[src/rtl/wb_stage_regfile_if.sv]
// Bundle between the DM/WB pipeline register and decode on one side and the writeback stage on the other.
// The master side drives the WB-stage fields and the read addresses; the slave is wb_stage_regfile.
interface wb_stage_regfile_if #(
    parameter int DATA_W = 32
);
    logic [31:0]       inst_WB;
    logic [31:0]       pc_WB;
    logic              is_Ld_WB;
    logic [DATA_W-1:0] aluResult_WB;
    logic [DATA_W-1:0] DMResult_WB;
    logic [4:0]        rd_WB;
    logic              isWb_WB;
    logic              isCall_WB;
    logic              stall_WB;
    logic [4:0]        rs1_addr;
    logic [4:0]        rs2_addr;
    logic [DATA_W-1:0] rs1_data;
    logic [DATA_W-1:0] rs2_data;
    logic [DATA_W-1:0] wbData_WB;
    logic [4:0]        wbRd_WB;
    logic              wbValid_WB;
    logic [31:0]       retire_count;

    modport master (
        output inst_WB, pc_WB, is_Ld_WB, aluResult_WB, DMResult_WB, rd_WB,
               isWb_WB, isCall_WB, stall_WB, rs1_addr, rs2_addr,
        input  rs1_data, rs2_data, wbData_WB, wbRd_WB, wbValid_WB, retire_count
    );

    modport slave (
        input  inst_WB, pc_WB, is_Ld_WB, aluResult_WB, DMResult_WB, rd_WB,
               isWb_WB, isCall_WB, stall_WB, rs1_addr, rs2_addr,
        output rs1_data, rs2_data, wbData_WB, wbRd_WB, wbValid_WB, retire_count
    );
endinterface

[src/rtl/wb_stage_regfile.sv]
// SimpleRISC writeback stage: selects the writeback value, commits it to the register file, counts retirements.
// Optional macro WB_BYPASS_EN makes the read ports write-through for a commit happening this cycle.
module wb_stage_regfile #(
    parameter int NUM_REGS = 16,
    parameter int DATA_W   = 32,
    parameter int RA_IDX   = 15,
    parameter int PC_INC   = 4
) (
    input logic              clk,
    input logic              rst_n,
    wb_stage_regfile_if.slave wb
);
    localparam int           IDX_W      = (NUM_REGS > 1) ? $clog2(NUM_REGS) : 1;
    localparam logic [5:0]   NUM_REGS_L = 6'(NUM_REGS);

    logic [DATA_W-1:0] regs [NUM_REGS];
    logic [31:0]       retire_q;
    logic [DATA_W-1:0] wb_data;
    logic [4:0]        wb_rd;
    logic              wb_valid;
    logic              unused_inst;

    // The instruction word travels with the stage only for waveform debug.
    assign unused_inst = ^wb.inst_WB;

    // Call outranks load, load outranks ALU.
    always_comb begin
        wb_data = wb.aluResult_WB;
        wb_rd   = wb.rd_WB;
        if (wb.isCall_WB) begin
            wb_data = DATA_W'(wb.pc_WB + 32'(PC_INC));
            wb_rd   = 5'(RA_IDX);
        end else if (wb.is_Ld_WB) begin
            wb_data = wb.DMResult_WB;
        end
    end

    assign wb_valid = (wb.isWb_WB | wb.isCall_WB) & ~wb.stall_WB
                      & ({1'b0, wb_rd} < NUM_REGS_L);

    always_ff @(posedge clk or negedge rst_n) begin
        if (!rst_n) begin
            for (int i = 0; i < NUM_REGS; i++) begin
                regs[i] <= '0;
            end
            retire_q <= '0;
        end else if (wb_valid) begin
            regs[wb_rd[IDX_W-1:0]] <= wb_data;
            retire_q               <= retire_q + 32'd1;
        end
    end

    function automatic logic [DATA_W-1:0] read_array(input logic [4:0] addr);
        logic [DATA_W-1:0] val;
        val = '0;
        if ({1'b0, addr} < NUM_REGS_L) begin
            val = regs[addr[IDX_W-1:0]];
        end
        return val;
    endfunction

`ifdef WB_BYPASS_EN
    // Forward the value being committed so decode needs no hazard stall.
    assign wb.rs1_data = (wb_valid && (wb.rs1_addr == wb_rd)) ? wb_data : read_array(wb.rs1_addr);
    assign wb.rs2_data = (wb_valid && (wb.rs2_addr == wb_rd)) ? wb_data : read_array(wb.rs2_addr);
`else
    assign wb.rs1_data = read_array(wb.rs1_addr);
    assign wb.rs2_data = read_array(wb.rs2_addr);
`endif

    assign wb.wbData_WB    = wb_data;
    assign wb.wbRd_WB      = wb_rd;
    assign wb.wbValid_WB   = wb_valid;
    assign wb.retire_count = retire_q;
endmodule

[src/flat_wrapper.sv]
// flat-port wrapper written by rule: the top's interface ports become plain ports
module wb_stage_regfile_flat 
#(
    parameter int NUM_REGS = 16,
    parameter int DATA_W   = 32,
    parameter int RA_IDX   = 15,
    parameter int PC_INC   = 4
)
  (clk, rst_n, wb_inst_WB, wb_pc_WB, wb_is_Ld_WB, wb_aluResult_WB, wb_DMResult_WB, wb_rd_WB, wb_isWb_WB, wb_isCall_WB, wb_stall_WB, wb_rs1_addr, wb_rs2_addr, wb_rs1_data, wb_rs2_data, wb_wbData_WB, wb_wbRd_WB, wb_wbValid_WB, wb_retire_count);
  wb_stage_regfile_if #(.DATA_W(DATA_W)) wb_i ();
  input logic clk;
  input logic rst_n;
  input wire logic [$bits(wb_i.inst_WB)-1:0] wb_inst_WB;
  input wire logic [$bits(wb_i.pc_WB)-1:0] wb_pc_WB;
  input wire logic [$bits(wb_i.is_Ld_WB)-1:0] wb_is_Ld_WB;
  input wire logic [$bits(wb_i.aluResult_WB)-1:0] wb_aluResult_WB;
  input wire logic [$bits(wb_i.DMResult_WB)-1:0] wb_DMResult_WB;
  input wire logic [$bits(wb_i.rd_WB)-1:0] wb_rd_WB;
  input wire logic [$bits(wb_i.isWb_WB)-1:0] wb_isWb_WB;
  input wire logic [$bits(wb_i.isCall_WB)-1:0] wb_isCall_WB;
  input wire logic [$bits(wb_i.stall_WB)-1:0] wb_stall_WB;
  input wire logic [$bits(wb_i.rs1_addr)-1:0] wb_rs1_addr;
  input wire logic [$bits(wb_i.rs2_addr)-1:0] wb_rs2_addr;
  output wire logic [$bits(wb_i.rs1_data)-1:0] wb_rs1_data;
  output wire logic [$bits(wb_i.rs2_data)-1:0] wb_rs2_data;
  output wire logic [$bits(wb_i.wbData_WB)-1:0] wb_wbData_WB;
  output wire logic [$bits(wb_i.wbRd_WB)-1:0] wb_wbRd_WB;
  output wire logic [$bits(wb_i.wbValid_WB)-1:0] wb_wbValid_WB;
  output wire logic [$bits(wb_i.retire_count)-1:0] wb_retire_count;
  assign wb_i.inst_WB = wb_inst_WB;
  assign wb_i.pc_WB = wb_pc_WB;
  assign wb_i.is_Ld_WB = wb_is_Ld_WB;
  assign wb_i.aluResult_WB = wb_aluResult_WB;
  assign wb_i.DMResult_WB = wb_DMResult_WB;
  assign wb_i.rd_WB = wb_rd_WB;
  assign wb_i.isWb_WB = wb_isWb_WB;
  assign wb_i.isCall_WB = wb_isCall_WB;
  assign wb_i.stall_WB = wb_stall_WB;
  assign wb_i.rs1_addr = wb_rs1_addr;
  assign wb_i.rs2_addr = wb_rs2_addr;
  assign wb_rs1_data = wb_i.rs1_data;
  assign wb_rs2_data = wb_i.rs2_data;
  assign wb_wbData_WB = wb_i.wbData_WB;
  assign wb_wbRd_WB = wb_i.wbRd_WB;
  assign wb_wbValid_WB = wb_i.wbValid_WB;
  assign wb_retire_count = wb_i.retire_count;
  wb_stage_regfile #(.NUM_REGS(NUM_REGS), .DATA_W(DATA_W), .RA_IDX(RA_IDX), .PC_INC(PC_INC)) u_core (.clk(clk), .rst_n(rst_n), .wb(wb_i));
endmodule
[config.mk]
export PLATFORM = asap7
export DESIGN_NAME = wb_stage_regfile_flat
export DESIGN_NICKNAME = d
export VERILOG_FILES = /design/src/rtl/wb_stage_regfile_if.sv /design/src/rtl/wb_stage_regfile.sv /design/src/flat_wrapper.sv
export SDC_FILE = /design/constraint.sdc
export NUM_CORES = 1
export LEC_CHECK = 0
export BUFFER_PORTS_ARGS = -buffer_cell BUFx4_ASAP7_75t_R
export CAP_MARGIN = 20
export CORE_MARGIN = 1
export CORE_UTILIZATION = 55
export CORNER = BC
export DETAILED_ROUTE_END_ITERATION = 16
export MAX_ROUTING_LAYER = M5
export PLACE_DENSITY = 0.76
export SYNTH_ARGS = -nofsm -noshare
export SYNTH_HDL_FRONTEND = slang
export SYNTH_SLANG_ARGS = --single-unit
[constraint.sdc]
# times in ps, capacitances in fF
create_clock -name clk -period 364 [get_ports clk]
set_input_delay 72.8 -clock clk [delete_from_list [all_inputs] [get_ports clk]]
set_output_delay 72.8 -clock clk [all_outputs]
set_load 5 [all_outputs]
Yosys cells after proc, flatten, opt, wreduce, memory -nomap -nowiden
Index checks and enable logic that the tools add are counted.
{ "op_classes": {"add_sub_neg": 2, "mul": 0, "div_mod_pow": 0, "magnitude_cmp": 7, "n_eq_ne": 0, "shifts": 0, "muxes": 14, "bitwise": 7, "reduce_logical": 1} }
{ "ops": {"columns": ["operator", "count"], "rows": [
  ["bitwise mux 512 bit", 1],
  ["two-way mux 32 bit", 9],
  ["binary-select mux 32 bit (select 4 bit)", 2],
  ["demux 32 bit (select 4 bit)", 1],
  ["adder 32 x 1 -> 32 bit (second input constant)", 1],
  ["adder 32 x 3 -> 32 bit (second input constant)", 1],
  ["greater-or-equal comparator 5 bit (second input constant)", 3],
  ["less-than comparator 5 bit (second input constant)", 3],
  ["NOT 4 -> 5 bit", 3],
  ["less-than comparator 5 x 1 -> 1 bit (second input constant)", 1],
  ["two-way mux 5 bit", 1],
  ["bitwise AND 1 bit", 2],
  ["logical AND 1 bit", 1],
  ["NOT 1 bit", 1],
  ["bitwise OR 1 bit", 1]
]} }
{ "word_totals": {"register_bits": 544, "latchBits": 0, "ram_bits": 0, "mem_bits_ro": 0, "input_bits": 149, "out_inout_bits": 134, "elab_cells": 48, "mem_count": 0} }

Depth between registers and ports, before layout
Gate-level depths: netlist of the first run.
{ "depth": {"ltp_word": 7, "ltp_mapped": 9, "depth_no_buf": 5} }

Worst setup path after synthesis of the first run
OpenSTA, ideal clock, no wires.
{ "synth_timing": {"path_type": "input to output", "startpoint": "input wb_rs1_addr[0]", "endpoint": "output wb_rs1_data[0]", "arrival_time_ps": 243.1, "t_required_ps": 291.2, "path_slack_ps": 48.1, "path_stages": 8, "n_path_buf": 3, "path_cell_list": "BUFx2 BUFx2 BUFx2 NAND2x1 OA211x2 OR3x1 OA211x2 OA21x2"} }
{ "synth_via": {"elab_chain_cells": 5, "word_cells_on_any_way": 6, "cone_classes": "order compare (1); mux (4); bitwise (1)"} }
{ "synth_rtl": {"columns": ["element", "line_no", "text"], "rows": [
  ["from (decl)", "flat_wrapper.sv:22", "input wire logic [$bits(wb_i.rs1_addr)-1:0] wb_rs1_addr;"],
  ["NOT 4 -> 5 bit (not written as such)", "wb_stage_regfile.sv:57", "val = regs[addr[IDX_W-1:0]];"],
  ["binary-select mux 32 bit (select 4 bit)", "wb_stage_regfile.sv:57", null],
  ["two-way mux 32 bit (not written as such) (2 in series)", "wb_stage_regfile.sv:57", null],
  ["two-way mux 32 bit (*)", "wb_stage_regfile.sv:56", "if ({1'b0, addr} < NUM_REGS_L) begin"],
  ["to (decl)", "flat_wrapper.sv:24", "output wire logic [$bits(wb_i.rs1_data)-1:0] wb_rs1_data;"]
]} }
Every way passes the cells marked *; elsewhere a longest branch is shown, timed or not. The select of a mux whose other input is x is not followed.

Worst setup path in the final report of the first run
{ "layout_timing": {"startpoint": "input wb_rs1_addr[0]", "endpoint": "output wb_rs1_data[13]"} }
The elaborated chain is that of the path after synthesis.

==> results of run 1 <==
[worst min path at each step]
stage                     start                to  slack (ps)  cells past startpoint
3_5_place_dp   u_core.regs[317]  u_core.regs[317]          39                      1
3_3_place_gp    u_core.regs[61]   u_core.regs[61]          38                      1
2_1_floorplan   u_core.regs[61]   u_core.regs[61]          37                      1
4_1_cts                   rst_n  u_core.regs[184]           3                      2
5_1_grt                   rst_n  u_core.regs[184]           6                      2
6_report                  rst_n   u_core.regs[23]           7                      2
[synthesized netlist by cell type, drive strengths merged]
cell type	n	area share
AND2	299	0.050
AND3	100	0.017
AND4	31	0.0062
AND5	11	0.0031
AO21	328	0.055
AO22	3	0.00075
AOI21	17	0.0038
AOI211	10	0.0033
BUF	378	0.054
DFFASRHQN	544	0.39
INV	307	0.026
NAND2	719	0.12
NAND3	4	0.0012
NOR2	76	0.013
NOR3	4	0.0015
OA21	290	0.056
OA211	530	0.12
OA22	2	0.00055
OA31	1	0.00042
OAI21	51	0.011
OAI22	12	0.0033
OR2	38	0.0063
OR3	239	0.040
OR4	18	0.0035
OR5	13	0.0029
TIEHI	1	0.000083
XNOR2	40	0.012
XOR2	6	0.0018
[layer usage]
layer / track usage / wire, µm / share of wire / vias up
M7: - / 0 / 0 / -
M6: - / 0 / 0 / 0
M5: 0.0199 / 308 / 0.020 / 0
M4: 0.0567 / 2850 / 0.19 / 276
M3: 0.330 / 7270 / 0.48 / 4099
M2: 0.391 / 4680 / 0.31 / 23400
M1: - / - / - / 14700
[cell usage in the layout, fill, tap and decap left out, types with 13 or more instances in the layout]
cell and n:
NAND2x1 719, DFFASRHQNx1 544, TIEHIx1 544, OA211x2 530, AO21x1 309, INVx1 302
AND2x2 299, OA21x2 290, BUFx4 246, OR3x1 236, BUFx3 148, AND3x1 100
NOR2x1 75, BUFx6f 75, OAI21x1 51, OR2x2 38, XNOR2x2 33, BUFx16f 30
AND4x1 23, AO21x2 19, AOI21x1 17, OR4x1 17, OR5x1 13
[state kept, by name, summed over array words and instances (netlist names)]
signal,count
u_core.wb.retire_count,32
u_core.regs,512
[worst max-delay path: stages]
cell,delay (ps)
BUFx10,16
BUFx6f,35
BUFx3,25
NAND2x1,7
OA211x2,27
OR3x1,21
AND3x1,13
OA21x2,17
BUFx4,22
[area by class of cell]
cell class	instances	area [µm²]
multi-input cells	2842	279
well taps	286	8.34
repair buffers	479	51.8
fillers	5091	356
clock inverters	12	1.24
flip-flops and latches	544	206
inverters	307	13.5
tie cells	544	23.8
clock buffers	44	11.6
[where the power goes]
group          internal (mW)  switching, mW
Sequential              2.18          0.286
Combinational           1.02          0.946
Clock                  0.920          0.847
Total                   4.12           2.08
[logic make-up after synthesis]
| kind of cell | share of synthesized area |
|---|---|
| xor gates and xnor gates | 0.0142 |
| DFF | 0.391 |
| buffers and inverters | 0.0798 |
| other | 0.0000830 |
| and+or+nand+nor | 0.263 |
| AOI/OAI and AO/OA | 0.252 |
[timing repair]
item,CTS,global route
hold buffers,1,0
gates resized for setup,0,1
endpoints found under the hold margin,32,0
setup buffers,0,0
setup endpoints to repair,0,7
==> results.json, run 1 <==
{
  "r2r-end": "u_core.wb.retire_count[24]",
  "boundaryPins": 283,
  "clock_latency_ps": 84,
  "ys_seq_elements": 544,
  "place.port_buffers": 250,
  "final_max_slew_viol_count": 0,
  "place_congestion": 0.665,
  "pre_cts_ws_ps": 16.2,
  "rsz0062_at_grt": "yes",
  "syn_area_um2": 527,
  "crit_type": "input pin to output pin",
  "r2r_cells": 5,
  "cts-buffers-inserted": 30,
  "ctsLongestPathBuffers": 3,
  "leakage_nw": 354,
  "hold_viol_final": 0,
  "synth.avg_cell_area_um2": 0.129,
  "critPathCaptureType": "output pin",
  "cp_max_fo": 30,
  "globalRouteOverflowTotal": 0,
  "syn_inst": 4072,
  "coreArea_um2": 951,
  "first_pass_iters": 4,
  "placementRows": 114,
  "num_vias": 42400,
  "tightestPinTransition_ps": 248,
  "grt_start_max_net_pins": 97,
  "fp.dieH_um": 33.0,
  "powerDensity_mw_per_mm2": 10400,
  "hp-class": "input pin to asynchronous set/reset pin",
  "rrSetupSlack_ps": 113,
  "post-route-min-period_ps": 384,
  "antenna_cells": 0,
  "routed_wl_um": 15100,
  "fin_ws_ps": -19.7,
  "stdcell_count": 5058,
  "violations": "setup timing",
  "drc": 0,
  "power.total_mw": 6.20,
  "cp-endpoint": "wb_rs1_data[13]",
  "yosysUniqueCellTypes": 39,
  "cp.arrival_ps": 311,
  "setup_viol": 23,
  "dp.cells": 4999,
  "cts_sinks": 544,
  "first_iter_violations": 1249,
  "cts_tree": "built",
  "fin_crit_sh": 1.05,
  "start_kind": "input pin",
  "peakVddDrop_mv": 4.76,
  "final_antenna_net_count": 0,
  "startpoint": "wb_rs1_addr[0]",
  "clk_pin_slew_ps": 15,
  "wl_per_cell_um": 2.99,
  "cts.htree.levels": 1,
  "dieArea_mm2": 0.00109,
  "postPlaceCellArea_um2": 582,
  "ys_seq_area_frac": 0.391,
  "finish.utilization": 0.626,
  "grt_pass1_wl_um": 21800,
  "area_growth_syn_to_layout_pct": 12.9,
  "fmax_mhz": 2610,
  "dpl.hpwl_um": 10100,
  "holdWs_ps": 7.33,
  "cts-root-buf": "BUFx8",
  "finalSetupTns_ps": -140,
  "timing.slew.headroom": 0.225,
  "layout.nets": 4897,
  "yosys_warnings": 1,
  "die_w_um": 33.0,
  "run_status": "finished, violations left",
  "cap_viol_max_count": 0,
  "grtUsageTotal": 0.212,
  "grt_pass1_vias": 35900,
  "timing.rr.start": "u_core.wb.retire_count[4]",
  "viasPerCell": 8.39,
  "start_util": 0.554,
  "crit_required_ps": 291,
  "fin_worst_skew_ps": 7.60,
  "fin_area_um2": 595,
  "drive_gt1_frac": 0.372
}
No activity file was read; power rests on OpenSTA's default activity.
==> run 2, diff against run 1 <==
- CORE_UTILIZATION: 55 -> 50
- PLACE_DENSITY: 0.76 -> 0.7
- RECOVER_POWER: unset -> 100
==> run 2 against run 1 <==
Sequential share of layout area up 0.32 points. Maximum frequency grew 3.0%. The run ends with capacitance limit, slew limit, setup timing unresolved. Clock-buffer cell count grew 4. Clock skew fell by 3.0 ps.
==> results.json, run 2 (synthesis results as in run 1) <==
{
  "run_status": "finished, violations left",
  "violations": "capacitance limit, slew limit, setup timing",
  "cp_slowest_cell": "OA211x2",
  "holdWs_ps": 29.6,
  "fin_crit_sh": 1.02,
  "p_int_mw": 4.12,
  "place.port_buffers": 250,
  "final_antenna_net_count": 0,
  "fp.dieH_um": 34.5,
  "cts.repair.resized": 0,
  "wl_m4_um": 2580,
  "antenna_cells": 0,
  "timing.slew.headroom": -0.624,
  "critPathCaptureType": "output pin",
  "peakVddDrop_mv": 5.95,
  "cap_viol_max_count": 1,
  "grt_start_max_net_pins": 99,
  "crit_buf_inv": 3,
  "timing.rr.start": "u_core.wb.retire_count[4]",
  "num_vias": 42400,
  "cts.htree.levels": 1,
  "powerDensity_mw_per_mm2": 10500,
  "startpoint": "wb_rs1_addr[0]",
  "crit_required_ps": 291,
  "fin_area_um2": 590,
  "tightestPinTransition_ps": 520,
  "rsz0062_at_grt": "no",
  "fillers": 5753,
  "fin_worst_skew_ps": 4.61,
  "pwr-share-clk": 0.285,
  "largest_reg_flops": 512,
  "rrSetupSlack_ps": 104,
  "hp-class": "input pin to register",
  "clk_pin_slew_ps": 13,
  "coreArea_mm2": 0.00104,
  "wl_m3_um": 7430,
  "fmax_mhz": 2680,
  "drc": 0,
  "final_max_slew_viol_count": 99,
  "r2r-end": "u_core.wb.retire_count[24]",
  "layout.nets": 4888,
  "area_growth_syn_to_layout_pct": 11.9,
  "grt_pass1_vias": 35700,
  "power_switching_mw": 2.06,
  "cts_sinks": 544,
  "hold_buffers": 1,
  "place_congestion": 0.644,
  "cp-endpoint": "wb_rs1_data[16]",
  "mostFrequentLayoutCell": "NAND2x1",
  "cts-buffers-inserted": 30,
  "cp_max_fo": 43,
  "multi_input_area_um2": 278,
  "first_iter_violations": 1546,
  "crit_type": "input pin to output pin",
  "drive_gt1_frac": 0.368,
  "boundaryPins": 283,
  "placementRows": 119,
  "r2r_cells": 5,
  "cp.arrival_ps": 300,
  "crit_cells": 7,
  "cts-root-buf": "BUFx8",
  "grtUsageTotal": 0.196,
  "die_w_um": 34.5,
  "pwr-share-comb": 0.317,
  "dpl.hpwl_um": 10300,
  "crit_family": "buffers and inverters",
  "postPlaceCellArea_um2": 581,
  "globalRouteOverflowTotal": 0,
  "viasPerCell": 8.37,
  "pwr-share-seq": 0.399,
  "setup_viol": 5,
  "first_pass_iters": 4,
  "final-seq-area_um2": 206,
  "crit_chain": "BUFx10 -> BUFx4f -> OA211x2 -> OR3x1 -> AND3x1 -> OA21x2 -> BUFx4",
  "start_util": 0.506,
  "final_cell_mix": "NAND2x1, DFFASRHQNx1, TIEHIx1",
  "regMostFlops": "u_core.regs",
  "hold_viol_final": 0,
  "finish.utilization": 0.567,
  "cts_tree": "built",
  "fin_ws_ps": -8.59,
  "ctsLongestPathBuffers": 3,
  "wl_m2_um": 5100,
  "post-route-min-period_ps": 373,
  "dieArea_mm2": 0.00119,
  "power.total_mw": 6.18,
  "start_kind": "input pin",
  "p_sw_frac": 0.333,
  "routed_wl_um": 15400,
  "leakage_nw": 344,
  "postCtsSetupRepairBufs": 0,
  "wl_per_cell_um": 3.03,
  "clock_latency_ps": 81,
  "slowest_delay_ps": 48,
  "grt_pass1_wl_um": 22000
}
==> run 2: per-layer routing <==
metal,track usage,up-vias,share of wire
M7,-,-,0
M5,0.0159,0,0.016
M6,-,0,0
M2,0.365,23700,0.33
M3,0.304,3735,0.48
M1,-,14600,-
M4,0.0503,225,0.17
==> run 2: worst reg2reg max path, stage delays in order (launching register included) <==
cell and delay, ps:
DFFASRHQNx1 58, OR4x1 35, OR3x1 24, OR4x1 62, OR5x1 44, XNOR2x2 21
==> run 2: worst min-delay path by stage <==
stage                      from                         end  slack [ps]  cells after the start
5_1_grt             wb_rd_WB[1]            u_core.regs[189]          25                      3
3_3_place_gp   u_core.regs[253]            u_core.regs[253]          39                      1
4_1_cts                   rst_n  u_core.wb.retire_count[21]           8                      2
3_5_place_dp   u_core.regs[381]            u_core.regs[381]          39                      1
2_1_floorplan   u_core.regs[61]             u_core.regs[61]          37                      1
6_report           wb_pc_WB[29]             u_core.regs[29]          30                      3
==> run 2: power groups by stage <==
| stage | Combinational [mW] | Clock [mW] | Sequential (mW) |
|---|---|---|---|
| after floorplan | 1.56 | 0 | 2.47 |
| after global placement | 1.93 | 0 | 2.50 |
| after detailed placement | 1.95 | 0 | 2.50 |
| after CTS | 1.95 | 1.75 | 2.46 |
| after global routing | 2.03 | 1.81 | 2.48 |
| final | 1.95 | 1.76 | 2.46 |
==> run 2: cell type report <==
| cell class | count | area share |
|---|---|---|
| Inverter | 307 | 0.0229 |
| Clock buffer | 48 | 0.0203 |
| Timing Repair Buffer | 470 | 0.0794 |
| Clock inverter | 7 | 0.000989 |
| Sequential cell | 544 | 0.350 |
| Multi-Input combinational cell | 2842 | 0.472 |
| Tie cell | 544 | 0.0403 |
| Tap cell | 298 | 0.0147 |
==> run 2: stage by stage <==
step                      worst slack [ps]  instances  TNS, ps
after floorplan                       48.1       4615        0
after global placement                21.5       5004        0
after detailed placement              23.1       5004        0
after CTS                             22.2       5060        0
after global routing                  3.92       5060        0
final                                -8.59       5060    -21.2
==> run 3, diff against run 2 <==
- ABC_AREA: unset -> 1
==> run 3 against run 2 <==
The flow now finishes without violations. Sequential share of layout area shrank 1.0 points. Die area grew 3.3%. Clock power is essentially flat. Critical path depth grew 2. Flip-flop and latch count is the same. Clock-buffer cell count is the same. Critical endpoint is now wb_rs2_data[10].
==> results.json, run 3 <==
{
  "coreArea_mm2": 0.00109,
  "postPlaceCellArea_um2": 598,
  "boundaryPins": 283,
  "rsz0062_at_grt": "no",
  "grt_start_max_net_pins": 90,
  "routed_wl_um": 15500,
  "syn_area_um2": 546,
  "area_growth_syn_to_layout_pct": 11.3,
  "crit_type": "input pin to output pin",
  "top_layer_used": "M5",
  "largest_reg_flops": 512,
  "final_antenna_net_count": 0,
  "place.port_buffers": 250,
  "final_max_slew_viol_count": 0,
  "cts.htree.levels": 1,
  "wl_per_cell_um": 2.99,
  "yosys_warnings": 1,
  "ys_seq_area_frac": 0.378,
  "r2r_cells": 7,
  "fp.dieH_um": 35.0,
  "setup_viol": 0,
  "peakVddDrop_mv": 5.87,
  "hold_viol_final": 0,
  "async_reset_ff_frac": 1.00,
  "first_iter_violations": 902,
  "dpl.hpwl_um": 10500,
  "pwr-share-comb": 0.336,
  "r2r-end": "u_core.wb.retire_count[31]",
  "synth.avg_cell_area_um2": 0.130,
  "fin_area_um2": 607,
  "clk_pin_slew_ps": 17,
  "finalSetupTns_ps": 0,
  "synth_top_area_share": 0.378,
  "p_sw_frac": 0.345,
  "pwr-share-clk": 0.248,
  "num_vias": 42800,
  "cts_tree": "built",
  "ys_seq_elements": 544,
  "die_w_um": 35.0,
  "hp-class": "input pin to asynchronous set/reset pin",
  "grtUsageTotal": 0.193,
  "critPathCaptureType": "output pin",
  "final-seq-area_um2": 206,
  "place_congestion": 0.643,
  "synthAdderAreaFrac": 0,
  "leakage_nw": 314,
  "dieArea_mm2": 0.00123,
  "crit_required_ps": 291,
  "grt_pass1_wl_um": 22800,
  "wl_m3_um": 7620,
  "tightestPinTransition_ps": 296,
  "startpoint": "wb_rs2_addr[1]",
  "multi_input_area_um2": 300,
  "ctsLongestPathBuffers": 3,
  "run_status": "complete, no violations",
  "cts.repair.resized": 0,
  "cts-root-buf": "BUFx8",
  "synth_largest_area_cell": "DFFASRHQNx1",
  "cts_sinks": 544,
  "mostFrequentLayoutCell": "AO21x1",
  "fmax_mhz": 2800,
  "synth-main-ff-cell": "DFFASRHQNx1",
  "placementRows": 122,
  "final_cell_mix": "AO21x1, DFFASRHQNx1, TIEHIx1",
  "fin_worst_skew_ps": 4.73,
  "antenna_cells": 0,
  "yosysMostFrequentCell": "AO21x1",
  "fillers": 5988,
  "post-route-min-period_ps": 358,
  "pwr-share-seq": 0.417,
  "timing.rr.start": "u_core.wb.retire_count[4]",
  "globalRouteOverflowTotal": 0,
  "yosys-top-cells-count": "AO21x1, DFFASRHQNx1, AOI21x1",
  "start_util": 0.502,
  "layout.nets": 4986,
  "viasPerCell": 8.29,
  "synth_comb_area_leader": "compound AO/OA/AOI/OAI gates",
  "yosys.area_share.simple": 0.169,
  "wl_m2_um": 5190,
  "drc": 0,
  "clock_latency_ps": 83,
  "power_switching_mw": 2.48,
  "powerDensity_mw_per_mm2": 11900,
  "regMostFlops": "u_core.regs",
  "timing.slew.headroom": 0.0763,
  "rrSetupSlack_ps": 151,
  "wl_m4_um": 2420,
  "fin_crit_sh": 0.983,
  "cts-buffers-inserted": 30,
  "cp.arrival_ps": 285,
  "cp-endpoint": "wb_rs2_data[10]",
  "dp.cells": 5108,
  "cp_max_fo": 23,
  "drive_gt1_frac": 0.243,
  "cap_viol_max_count": 0,
  "synth_xor_area_frac": 0.00794,
  "p_int_mw": 4.72,
  "synth_compound_area_frac": 0.373,
  "stdcell_count": 5166,
  "first_pass_iters": 4,
  "syn_inst": 4181,
  "synth.area.top_cells": "DFFASRHQNx1, AO21x1, AOI21x1, NAND2x1, OAI21x1",
  "grt_pass1_vias": 37800,
  "start_kind": "input pin",
  "yosysUniqueCellTypes": 36
}
run 3: power groups by stage:
stage | Sequential, mW | Clock, mW | Combinational (mW)
after detailed placement | 3.04 | 0 | 2.41
after global routing | 3.03 | 1.84 | 2.51
final | 3.00 | 1.78 | 2.42
after floorplan | 2.98 | 0 | 2.01
after global placement | 3.04 | 0 | 2.38
after CTS | 2.99 | 1.78 | 2.42
run 3: worst min path at each step:
stage,startpoint,endpoint,slack (ps)
3_3_place_gp,u_core.wb.retire_count[2],u_core.wb.retire_count[2],44
3_5_place_dp,u_core.wb.retire_count[2],u_core.wb.retire_count[2],44
6_report,rst_n,u_core.regs[355],37
5_1_grt,wb_stall_WB,u_core.wb.retire_count[0],40
2_1_floorplan,u_core.wb.retire_count[9],u_core.wb.retire_count[9],42
4_1_cts,rst_n,u_core.regs[355],10
run 3: per-stage QoR:
| stage | hold slack [ps] | util | worst slack (ps) | total power, mW |
|---|---|---|---|---|
| finish | 37.1 | 0.559 | 6.27 | 7.21 |
| global route | 40.3 | 0.559 | 4.38 | 7.38 |
| CTS | 10.1 | 0.562 | 23.2 | 7.19 |
| detailed placement | 43.9 | 0.550 | 11.6 | 5.45 |
| global placement | 43.9 | 0.550 | 17.7 | 5.42 |
| floorplan | 42.0 | - | 58.3 | 5.00 |
run 3: worst max-delay path: stages:
cell	delay, ps
BUFx4	21
INVx2	29
BUFx3	40
AO21x1	23
AO21x1	17
AOI21x1	11
OAI21x1	13
AOI21x1	12
BUFx4	27
run 3: layout make-up:
cell class,instances,share of cell area
Clock inverter,7,0.000888
Timing Repair Buffer,454,0.0755
Sequential cell,544,0.340
Inverter,218,0.0161
Tap cell,306,0.0147
Clock buffer,48,0.0201
Tie cell,544,0.0392
Multi-Input combinational cell,3045,0.494
run 3: logic make-up after synthesis:
| family | Yosys count |
|---|---|
| AOI/OAI and AO/OA | 1990 |
| and+or+nand+nor | 1028 |
| buffers and inverters | 591 |
| DFF | 544 |
| xor gates and xnor gates | 27 |
| other | 1 |
run 3: what timing repair did:
item | 4_1_cts | 5_1_grt
setup buffers | 0 | 0
hold buffers | 3 | 0
hold endpoints to repair | 11 | 0
run 3: per-layer routing:
| layer | GRT usage | vias up |
|---|---|---|
| M7 | - | - |
| M6 | - | 0 |
| M5 | 0.0149 | 0 |
| M4 | 0.0431 | 247 |
| M3 | 0.306 | 3621 |
| M2 | 0.358 | 24000 |
| M1 | - | 14900 |
